==> src/rtl/sr_latch_bank.sv <==
// Bank of independent clocked set/reset cells with glitch filtering,
// selectable both-asserted resolution, change strobes and sticky conflicts.
module sr_latch_bank #(
    parameter int                  CHANNELS = 8,
    parameter int                  MODE     = 0,
    parameter int                  FILTER   = 2,
    parameter logic [CHANNELS-1:0] INIT     = '0
) (
    input  logic                clk,
    input  logic                rst_n,
    input  logic [CHANNELS-1:0] set,
    input  logic [CHANNELS-1:0] reset,
    input  logic                conflict_clr,
    output logic [CHANNELS-1:0] q,
    output logic [CHANNELS-1:0] qbar,
    output logic [CHANNELS-1:0] q_changed,
    output logic [CHANNELS-1:0] conflict
);

    localparam int            CW   = (FILTER < 1) ? 1 : $clog2(FILTER + 1);
    localparam logic [CW-1:0] FMAX = CW'(FILTER);

    genvar g;
    for (g = 0; g < CHANNELS; g++) begin : g_ch
        logic [1:0]    p_q;
        logic [1:0]    pair;
        logic [CW-1:0] cnt_q;
        logic [CW-1:0] cnt_d;
        logic          fired_q;
        logic          fired_d;
        logic          q_q;
        logic          q_d;
        logic          qbar_q;
        logic          chg_q;
        logic          conf_q;
        logic          conf_d;
        logic          same;
        logic          qual;

        assign pair = {set[g], reset[g]};
        assign same = (pair == p_q);
        // The acting edge itself must still see the same pair
        assign qual = same && (cnt_q == FMAX);

        always_comb begin
            cnt_d = '0;
            if (same) begin
                cnt_d = (cnt_q == FMAX) ? cnt_q : cnt_q + 1'b1;
            end
            fired_d = same && (fired_q || qual);
            q_d     = q_q;
            if (qual) begin
                unique case (p_q)
                    2'b10: q_d = 1'b1;
                    2'b01: q_d = 1'b0;
                    2'b11: begin
                        if (MODE == 0) begin
                            q_d = 1'b0;
                        end else if (MODE == 1) begin
                            q_d = 1'b1;
                        end else if (MODE == 3 && !fired_q) begin
                            q_d = ~q_q;
                        end
                    end
                    default: q_d = q_q;
                endcase
            end
            conf_d = (qual && (p_q == 2'b11)) || (conf_q && !conflict_clr);
        end

        always_ff @(posedge clk) begin
            if (!rst_n) begin
                p_q     <= 2'b00;
                cnt_q   <= '0;
                fired_q <= 1'b1;
                q_q     <= INIT[g];
                qbar_q  <= ~INIT[g];
                chg_q   <= 1'b0;
                conf_q  <= 1'b0;
            end else begin
                p_q     <= pair;
                cnt_q   <= cnt_d;
                fired_q <= fired_d;
                q_q     <= q_d;
                qbar_q  <= ~q_d;
                chg_q   <= (q_d != q_q);
                conf_q  <= conf_d;
            end
        end

        assign q[g]         = q_q;
        assign qbar[g]      = qbar_q;
        assign q_changed[g] = chg_q;
        assign conflict[g]  = conf_q;
    end

endmodule

==> config.mk <==
export PLATFORM = asap7
export DESIGN_NAME = sr_latch_bank
export DESIGN_NICKNAME = d
export VERILOG_FILES = /design/src/rtl/sr_latch_bank.sv
export SDC_FILE = /design/constraint.sdc
export NUM_CORES = 1
export LEC_CHECK = 0
export BUFFER_PORTS_ARGS = -buffer_cell BUFx2_ASAP7_75t_R
export CAP_MARGIN = 20
export CORE_UTILIZATION = 51
export CORNER = WC
export DETAILED_ROUTE_END_ITERATION = 8
export GPL_TIMING_DRIVEN = 0
export PLACE_DENSITY = 0.77
export SLEW_MARGIN = 40
export SYNTH_ARGS = -nofsm -noshare
export SYNTH_HDL_FRONTEND = slang
export SYNTH_SLANG_ARGS = --single-unit
==> constraint.sdc <==
# times in ps, capacitances in fF
create_clock -name clk -period 310 [get_ports clk]
set_input_delay 62 -clock clk [delete_from_list [all_inputs] [get_ports clk]]
set_output_delay 62 -clock clk [all_outputs]
set_load 0.5 [all_outputs]
Yosys cells after proc, flatten, opt, wreduce, memory -nomap -nowiden. Index checks and enable logic that the tools add are counted.

Bits in registers: 64. Input bits: 19. Output and inout bits: 32. Word-level logic and storage cells: 177.

Add/sub/neg operators: 8. Eq/ne operators: 48. Multiplexer cells: 16. Bitwise logic cells: 8. Reductions and logical operators: 49.

Operators by type and width (number): == test 2 bit, second input constant (24); logical AND 1 bit (24); adder 2 x 1 -> 2 bit, second input constant (8); == test 2 x 1 -> 1 bit, second input constant (8); == test 2 bit (8); case mux 1 bit (2 select lines) (8); AND reduction 2 bit (8); OR reduction 2 bit (8); logical OR 1 bit (8); 2-to-1 mux 1 bit (8); inequality test 1 bit (8); NOT 1 bit (8); zero test 1 bit (1).

Longest topological paths before layout. Gate-level depths: netlist (run 1).

Depth after elaboration: 5. Mapped depth: 4. Depth with buffers taken out: 4.

Worst setup path after synthesis (run 1). Ideal clock, no wire load.

Path kind: reg-to-reg. From: reg g_ch[7].p_q[0]. To: reg g_ch[7].conf_q. Arrival time: 268.0 ps. Required time: 281.9 ps. Path slack: 13.8 ps. Cell stages (with the launch flop): 5. Path buffers: 0. Path through: DFFHQNx1 XOR2x1 AND4x2 AO32x1 AND2x2.

Cells in the longest elaborated chain, start to end: 4. Elaborated cells on any way between the ends: 5. Classes of those cells: eq/ne (2); reduce/logical (3).

RTL lines: start, declared (RTL line 25) `logic [1:0] p_q;`; start signal, assigned (RTL line 81) `p_q <= pair;`; == test 2 bit (RTL line 41) `assign same = (pair == p_q);`; logical AND 1 bit (RTL line 43) `assign qual = same && (cnt_q == FMAX);`; logical AND 1 bit (*) (RTL line 68) `conf_d = (qual && (p_q == 2'b11)) || (conf_q && !conflict_clr);`; logical OR 1 bit (*) (RTL line 68); end signal, assigned (RTL line 87) `conf_q <= conf_d;`; end, declared (RTL line 35) `logic conf_q;`.

Mark *: on every way between the ends. The rest lies on a longest branch, timed or not. A chain may end at the register's enable or synchronous reset.

Worst setup path in the final report (run 1).
From: reg g_ch[3].conf_q. To: out conflict[3].

RTL lines: start, declared (RTL line 35); start signal, assigned (RTL line 87); end, declared (RTL line 17) `output logic [CHANNELS-1:0] conflict`.

No word-level cell between the ends.

==> results of run 1 <==
-- stage by stage --
step | setup WS (ps) | cell area, um2 | std cells | util (%)
6_report | 6.77 | 47.8 | 438 | 62.1
2_1_floorplan | 13.8 | 40.8 | 305 | -
3_5_place_dp | 2.93 | 46.3 | 419 | 60.1
3_3_place_gp | 4.27 | 46.3 | 419 | 60.1
5_1_grt | -6.77 | 47.8 | 438 | 62.1
4_1_cts | 0.185 | 48.3 | 446 | 62.8
-- path summary, 6_finish.rpt --
path / end / slack, ps / cells after the start / from
max: conflict[3] / 7 / 3 / g_ch[3].conf_q
min: g_ch[5].conf_q / 13 / 3 / conflict_clr
max reg2reg: g_ch[7].conf_q / 9 / 4 / g_ch[7].p_q[0]
min reg2reg: g_ch[0].cnt_q[0] / 89 / 1 / g_ch[0].cnt_q[1]
-- metal layers --
layer  share of wire [%]  wire length [um]  global-route usage, %  vias to the layer above
M7                     0                 0                      0                        -
M4                   5.7                35                   1.93                       39
M3                    51               311                   13.2                      108
M6                     0                 0                      0                        0
M2                    38               230                   12.9                     1272
M5                   5.7                35                   3.59                        0
M1                     -                 -                      -                     1052
-- layout make-up --
type	instances	share of cell area, %
Inverter	58	5.31
Clock buffer	15	2.47
Multi-Input combinational cell	137	33.9
Tap cell	64	3.90
Sequential cell	64	39.0
Timing Repair Buffer	85	13.1
Buffer	15	2.32
-- cell families (layout without fill, tap and decap cells) --
group,count (synthesis),count (layout)
buf+inv,104,173
simple gates,81,81
flops,64,64
compound gates,32,32
xor+xnor,24,24
-- layout by cell type (no fill, tap or decap), types with 2 or more instances in the layout --
cell	count
BUFx2	108
DFFHQNx1	64
INVx1	58
AND2x2	31
XOR2x1	16
AND3x1	16
NOR2x1	9
XOR2x2	8
AND4x2	8
NAND2x1	8
AOI221x1	8
AO221x1	8
OA211x2	8
AND4x1	8
AO32x1	7
BUFx3	5
BUFx4f	2
-- report_power, final --
| part | internal (mW) | switching, mW |
|---|---|---|
| logic | 0.0198 | 0.0161 |
| clock network | 0.0415 | 0.0617 |
| registers | 0.196 | 0.00441 |
-- worst min-delay path, stage by stage --
cell,delay [ps]
BUFx2,21
NOR2x1,12
OA21x2,34
-- registers in the layout (all words and copies together) (netlist names) --
signal and count:
g_ch.chg_q 8, g_ch.cnt_q 16, g_ch.conf_q 8, g_ch.p_q 16, g_ch.q_q 8, g_ch.qbar_q 8
-- repair_timing --
item                                   4_1_cts  5_1_grt
cloned                                       0        0
endpoints found under the hold margin       12        4
setup buffers                               13        6
hold buffers                                12        4
setup endpoints to repair                   18       26
pin swaps                                    0        3
gates resized for setup                      1        4
==> results.toml, run 1 <==
[final_layout]
regArea_um2 = 18.7
fillers = 408
multi_input_area_um2 = 16.2
num_antenna_cells = 0
area_delta_synth_final_pct = 17.3
final_layout_size_suffix_gt1_share_pct = 45.7
final_nets = 389

[floorplanning]
core.rowCount = 32
core_um2 = 77.0
start_util_pct = 52.9
fp.dieH_um = 10.9
die_w_um = 10.9
dieArea_um2 = 120
io_pins = 51

[drt]
drt_iter0_drc = 50
wirelength_um = 612
ant_nets = 0
vias_per_cell = 5.64
drc = 0
wl_per_cell_um = 1.40
vias = 2471
firstDrtPassIters = 4

[sta]
fmax_mhz = 3300
drv_slew = 0
fin_skew_ps = 7.31
setup_viol = 0
finalCritPeriodShare_pct = 97.8
relSlewSlack_pct = 73.2
worstMarginPinSlew_ps = 85.8
finalSetupTns_ps = 0
rsz0062_at_grt = "yes"
hold_viol = 0
hold_slack_ps = 12.8
layout_min_cycle_time_ps = 303

[clocking]
clk_path_buf_depth = 2
cts_tree = "done"
clock_sinks = 64
numCtsBuffers = 9
cts_root_buf = "BUFx2"
htree_levels = 3
clk_latency_ps = 90
clk_transition_reported_paths_ps = 48

[synthesis]
synth_nets = 324
yosys_warnings = 1
synthTopCellsByCount = "DFFHQNx1 (64), INVx1 (58), BUFx2 (46)"
synth_top_area_share_pct = 45.8
ys_seq_elements = 64
async_flop_share_pct = 0
syn-cell-area_um2 = 40.8
syn_area_per_cell_um2 = 0.134
synth_comb_area_leader = "simple AND/OR/NAND/NOR gates"
synth-xor-area-share_pct = 10.0
ys_seq_area_share_pct = 45.8
ys.flop_type = "DFFHQNx1"
synth_cells = 305
synth_compound_area_share_pct = 11.4
ys_types = 17
synth_simple_gate_area_share_pct = 18.3
synth-adder-area-share_pct = 0
synth_area_leaders = "DFFHQNx1 (46%), BUFx2 (8.2%), XOR2x1 (6.9%)"
synth_top_area_cell = "DFFHQNx1"
yosys.cell_count.top_type = "DFFHQNx1"

[placement]
post-dp-hpwl_um = 439
port_buffers = 50
place_congestion = 0.516

[worst_setup_path]
start_kind = "register"
critical_path.max_fanout = 2
path_class = "reg -> out"
required_ps = 248
arrival_ps = 241
critPathSlowestCell = "DFFHQNx1"
cpMostUsedCell = "BUFx3"
end_kind = "primary output"
critPathTopFamily = "flip-flops"
cp_slowest_stage_delay_ps = 82
path_cells = "INVx1 > BUFx3 > BUFx3"
critPathBufInv = 3

[global_route]
grt_max_degree = 11
grt_pass1_vias = 2316
grt_usage_pct = 6.47
grt.overflow.total = 0
grt_pass1_wl_um = 989

[hold_path]
hp-class = "in -> reg"

[run_status]
outcome = "completed"

[power_and_ir_drop]
vdd.ir_drop.worst_mv = 2.14
powerDensity_mw_per_mm2 = 7110
power.leakage_nw = 606
power_uw = 340

[flow_run]
cap_violations = 0
Note: power is estimated with default switching activity, not from simulation.
==> run 2: changes to the inputs <==
--- a/config.mk
+++ b/config.mk
@@ -9,6 +9,7 @@
 export CAP_MARGIN = 20
 export CORE_UTILIZATION = 51
 export CORNER = WC
+export CTS_BUF_LIST = BUFx4_ASAP7_75t_R BUFx8_ASAP7_75t_R BUFx16f_ASAP7_75t_R
 export DETAILED_ROUTE_END_ITERATION = 8
 export GPL_TIMING_DRIVEN = 0
 export PLACE_DENSITY = 0.77
==> run 2 against run 1 <==
  * Routed wire length increased by 0.65%
  * Count of clock-buffer cells in the layout unchanged
  * Clock power increased by 33%
  * Sequential share of layout area decreased by 0.84 points
  * First-iteration DRC count increased by 12%
  * Sequential cell count unchanged
  * Clock skew decreased by 2.5 ps
  * Via count increased by 1.8%
  * Utilization increased by 1.4 points
  * Combinational power decreased by 6.6%
  * Global-route usage increased by 0.053 points
  * Largest power group unchanged
==> results.toml, run 2 (synthesized netlist as in run 1, its figures left out) <==
[run_status]
outcome = "completed"

[worst_setup_path]
crit_end = "q[7]"
r2r_slack_ps = 9
start_kind = "register"
path_class = "reg -> out"
reg2reg_from = "g_ch[0].p_q[0]"
critical_path.max_fanout = 2
worstRegToRegCells = 4
end_kind = "primary output"
arrival_ps = 240
required_ps = 248
cp-startpoint = "g_ch[7].q_q"
r2r-end = "g_ch[0].conf_q"

[power_and_ir_drop]
vdd.ir_drop.worst_mv = 2.25
power_uw = 373
powerDensity_mw_per_mm2 = 7630
power.leakage_nw = 646

[final_layout]
area_delta_synth_final_pct = 19.9
final_layout_size_suffix_gt1_share_pct = 46.9
num_antenna_cells = 0
final_common_cell = "BUFx2"
final_nets = 397
final_cell_mix = "BUFx2 (105), DFFHQNx1 (64), INVx1 (58)"
reg_top3 = "g_ch.cnt_q x16, g_ch.p_q x16"
fillers = 405
final_cells = 446

[placement]
place_inst = 419
post-dp-hpwl_um = 439
port_buffers = 50
place_congestion = 0.516

[global_route]
grt_pass1_vias = 2322
grt_pass1_wl_um = 996
grt_usage_pct = 6.53
grt.overflow.total = 0
grt_max_degree = 11

[sta]
fmax_mhz = 3310
drv_slew = 0
finalCritPeriodShare_pct = 97.4
setup_viol = 0
rsz0062_at_grt = "yes"
hold_slack_ps = 8.34
worstMarginPinSlew_ps = 84.2
fin_skew_ps = 4.79
relSlewSlack_pct = 73.7
hold_viol = 0
layout_min_cycle_time_ps = 302

[clocking]
clock_sinks = 64
clk_latency_ps = 87
htree_levels = 3
cts_root_buf = "BUFx4"
holdBufCountCts = 0
numCtsBuffers = 9
clk_path_buf_depth = 2
clk_transition_reported_paths_ps = 30
cts_tree = "done"

[drt]
wl_per_cell_um = 1.38
wl_m4_um = 36
firstDrtPassIters = 4
vias_per_cell = 5.64
drt_iter0_drc = 56
ant_nets = 0
wl_m3_um = 320
wirelength_um = 616
wl_m2_um = 226
drc = 0
vias = 2515

[floorplanning]
core_um2 = 77.0
start_util_pct = 52.9
fp.dieH_um = 10.9
dieArea_um2 = 120
die_w_um = 10.9
core.rowCount = 32
io_pins = 51

[flow_run]
cap_violations = 0

[hold_path]
hp-class = "in -> reg"
run 2: how the worst min path moves through the flow:
stage | startpoint | end | cells after the start
after floorplan | reset[0] | g_ch[0].p_q[0] | 1
after global placement | g_ch[1].cnt_q[1] | g_ch[1].cnt_q[0] | 1
after detailed placement | g_ch[1].cnt_q[1] | g_ch[1].cnt_q[0] | 1
after CTS | reset[1] | g_ch[1].p_q[0] | 2
after global routing | set[6] | g_ch[6].p_q[1] | 2
final | set[1] | g_ch[1].p_q[1] | 2
run 2: stage by stage:
step	TNS [ps]	instance area (um2)	util [%]	worst slack, ps
after floorplan	0	40.8	-	13.8
after global placement	0	46.3	60.1	4.27
after detailed placement	0	46.3	60.1	2.93
after CTS	0	48.6	63.1	1.31
after global routing	-5.58	48.9	63.5	-3.23
final	0	48.9	63.5	8.06
run 2: final cells by class:
type                       instances  area [um2]  share of cell area [%]
sequential                        64        18.7                    38.2
clock buffer                      15        1.68                    3.43
tap                               64        1.87                    3.82
timing repair buffer              71        5.21                    10.7
inverter                          58        2.54                    5.19
buffer                            37        2.71                    5.55
multi-input combinational        137        16.2                    33.2
run 2: timing repair:
item                                    4_1_cts  5_1_grt
endpoints found under the setup margin        9       24
setup buffers                                 9       12
gates resized for setup                       0        3
pin swaps                                     0        3
run 2: critical path: stages (launching register included):
cell and delay (ps):
DFFHQNx1 82, INVx1 16, BUFx2 28, BUFx2 27
run 2: where the power goes:
group	total [mW]	internal [mW]	switching [mW]
Combinational	0.0339	0.0180	0.0154
Sequential	0.202	0.197	0.00460
Clock	0.137	0.0754	0.0616
run 2: metal layers:
metal  share of wire (%)  GRT usage [%]
M7                     0              0
M6                     0              0
M5                   5.4           3.69
M4                   5.8           1.96
M3                    52           13.4
M2                    37           12.9
==> run 3: changes to the inputs <==
--- a/config.mk
+++ b/config.mk
@@ -5,14 +5,15 @@
 export SDC_FILE = /design/constraint.sdc
 export NUM_CORES = 1
 export LEC_CHECK = 0
+export ABC_AREA = 1
 export BUFFER_PORTS_ARGS = -buffer_cell BUFx2_ASAP7_75t_R
 export CAP_MARGIN = 20
-export CORE_UTILIZATION = 51
+export CORE_UTILIZATION = 52
 export CORNER = WC
 export CTS_BUF_LIST = BUFx4_ASAP7_75t_R BUFx8_ASAP7_75t_R BUFx16f_ASAP7_75t_R
 export DETAILED_ROUTE_END_ITERATION = 8
 export GPL_TIMING_DRIVEN = 0
-export PLACE_DENSITY = 0.77
+export PLACE_DENSITY = 0.78
 export SLEW_MARGIN = 40
 export SYNTH_ARGS = -nofsm -noshare
 export SYNTH_HDL_FRONTEND = slang
==> run 3 against run 2 <==
  * Synthesized cell count rose by 15%
  * Final cell count grew 13%
  * Global-route usage fell by 0.050 points
  * Largest cell class is now multi-input gates
  * Critical endpoint is now conflict[4]
  * Clock power is 9% lower
  * Die area is 5.2% higher
==> results.toml, run 3 <==
[global_route]
grt.overflow.total = 0
gr-usage-m2_pct = 12.3
grt_max_degree = 11
use_m4_pct = 2.55
grt_pass1_vias = 2666
grt_usage_pct = 6.48
grt_pass1_wl_mm = 1.04
grt.busiest_layer = "M3"
gr-usage-m3_pct = 13.5

[worst_setup_path]
critical_path.max_fanout = 2
cp_slowest_stage_delay_ps = 82
critPathSlowestCell = "DFFHQNx1"
path_cells = "INVx2 > BUFx2 > BUFx2"
path_class = "reg -> out"
start_kind = "register"
cpMostUsedCell = "BUFx2"
end_kind = "primary output"
arrival_ps = 239
required_ps = 248

[final_layout]
fillers = 446
reg_top3 = "g_ch.cnt_q x16, g_ch.p_q x16"
final_nets = 453
area_delta_synth_final_pct = 19.9
multi_input_area_um2 = 19.4
final_common_cell = "BUFx2"
final_layout_size_suffix_gt1_share_pct = 38.4
final_cell_mix = "BUFx2 (106), DFFHQNx1 (64), INVx1 (61)"
num_antenna_cells = 0
regArea_um2 = 18.7
final_cell_area_um2 = 53.0

[power_and_ir_drop]
p_comb_share_pct = 9.7
vdd.ir_drop.worst_mv = 1.91
power.leakage_nw = 699
switching_share_pct = 23.4
power_uw = 361
p_clk_share_pct = 34.2
power.internal_uw = 275
seqPwrFrac_pct = 56.0
powerDensity_mw_per_mm2 = 6810
p_switching_uw = 84.5

[synthesis]
yosys.cell_count.top_type = "INVx1"
yosys_warnings = 1
synthTopCellsByCount = "INVx1 (65), DFFHQNx1 (64), BUFx2 (34)"
synth_area_leaders = "DFFHQNx1 (42%), INVx1 (6.4%), AOI21x1 (6.3%)"
ys_types = 17
async_flop_share_pct = 0
ys_seq_elements = 64
ys_seq_area_share_pct = 42.2
syn_area_per_cell_um2 = 0.126
synth_cells = 350
ys.flop_type = "DFFHQNx1"
synth_top_area_share_pct = 42.2
synth_top_area_cell = "DFFHQNx1"
synth_nets = 369
syn-cell-area_um2 = 44.2

[placement]
post_dp_cell_area_um2 = 49.8
place_congestion = 0.511
port_buffers = 50
pre_cts_ws_ps = -7.74
post-dp-hpwl_um = 475

[clocking]
htree_levels = 3
numCtsBuffers = 9
holdBufCountCts = 0
clk_latency_ps = 87
clk_path_buf_depth = 2
cts_tree = "done"
cts_root_buf = "BUFx4"
clk_transition_reported_paths_ps = 30
clock_sinks = 64

[floorplanning]
die_w_um = 11.2
core.rowCount = 33
start_util_pct = 54.0
dieArea_um2 = 126
io_pins = 51
core_um2 = 81.8
fp.dieH_um = 11.2

[sta]
relSlewSlack_pct = 51.3
fin_skew_ps = 5.64
worstMarginPinSlew_ps = 156
finalSetupTns_ps = 0
hold_slack_ps = 10.2
fmax_mhz = 3320
hold_viol = 0
drv_slew = 0
setup_viol = 0
setup_ws_ps = 8.87
finalCritPeriodShare_pct = 97.1
layout_min_cycle_time_ps = 301

[hold_path]
hp-class = "in -> reg"

[drt]
vias_per_cell = 5.31
firstDrtPassIters = 3
ant_nets = 0
vias = 2672
wl_per_cell_um = 1.24
wl_m4_um = 46
wirelength_um = 623
wl_m3_um = 310
drc = 0
drt_iter0_drc = 27
wl_m2_um = 232

[run_status]
outcome = "completed"

[flow_run]
cap_violations = 0
run 3: cell types whose count changed after synthesis, moves of 12 or more:
cell	delta
NAND3x1	+16
XOR2x1	-16
XNOR2x1	+16
AO21x1	+16
AOI21x1	+24
NOR2x1	+15
BUFx2	-12
NAND2x1	+24
run 3: final cells by class:
cell class	instances	share of cell area, %
inverters	74	6.69
clock buffers	13	2.64
well taps	66	3.63
clock inverters	1	0.110
repair buffers	82	11.3
multi-input cells	176	36.6
flip-flops and latches	64	35.2
plain buffers	27	3.83
run 3: metal layers:
metal  share of wire, %  vias to the layer above
M6                    0                        0
M3                   50                       91
M2                   37                     1370
M4                  7.4                       40
M7                    0                        -
M1                    -                     1171
M5                  5.5                        0
run 3: per-stage QoR:
step / std cells / util [%]
floorplan: 350 / -
detailed placement: 466 / 60.8
global placement: 466 / 60.8
global route: 503 / 64.8
CTS: 495 / 64.0
finish: 503 / 64.8
run 3: path summary, 6_finish.rpt:
check,start,endpoint,slack [ps],cells after the start
min reg2reg,g_ch[0].cnt_q[1],g_ch[0].cnt_q[0],80,1
min,set[0],g_ch[0].p_q[1],10,2
max reg2reg,g_ch[4].q_q,g_ch[4].q_q,12,6
max,g_ch[4].conf_q,conflict[4],9,3
run 3: worst max-delay path, delay by kind of cell (launching register included):
kind	cells	cell delay, ps
flip-flops	1	82
buffers and inverters	3	70
run 3: power by group through the flow:
stage | sequential, mW | combinational (mW) | clock, mW
after floorplan | 0.209 | 0.0274 | 0
after global placement | 0.209 | 0.0344 | 0
after detailed placement | 0.209 | 0.0350 | 0
after CTS | 0.202 | 0.0352 | 0.124
after global routing | 0.202 | 0.0368 | 0.131
final | 0.202 | 0.0350 | 0.124
run 3: timing repair:
| action | CTS | global route |
|---|---|---|
| cloned | 0 | 0 |
| setup buffers | 18 | 14 |
| setup endpoints to repair | 9 | 13 |
| resized for setup | 5 | 1 |
| hold endpoints to repair | 0 | 0 |
run 3: cells by family (layout without fill, tap and decap cells):
kind of cell | after synthesis | count (layout) | synth area share (%)
AO/OA/AOI/OAI | 48 | 48 | 11.3
flip-flops | 64 | 64 | 42.2
buffers and inverters | 110 | 197 | 14.0
AND/OR/NAND/NOR | 112 | 112 | 26.1
XOR/XNOR | 16 | 16 | 6.33
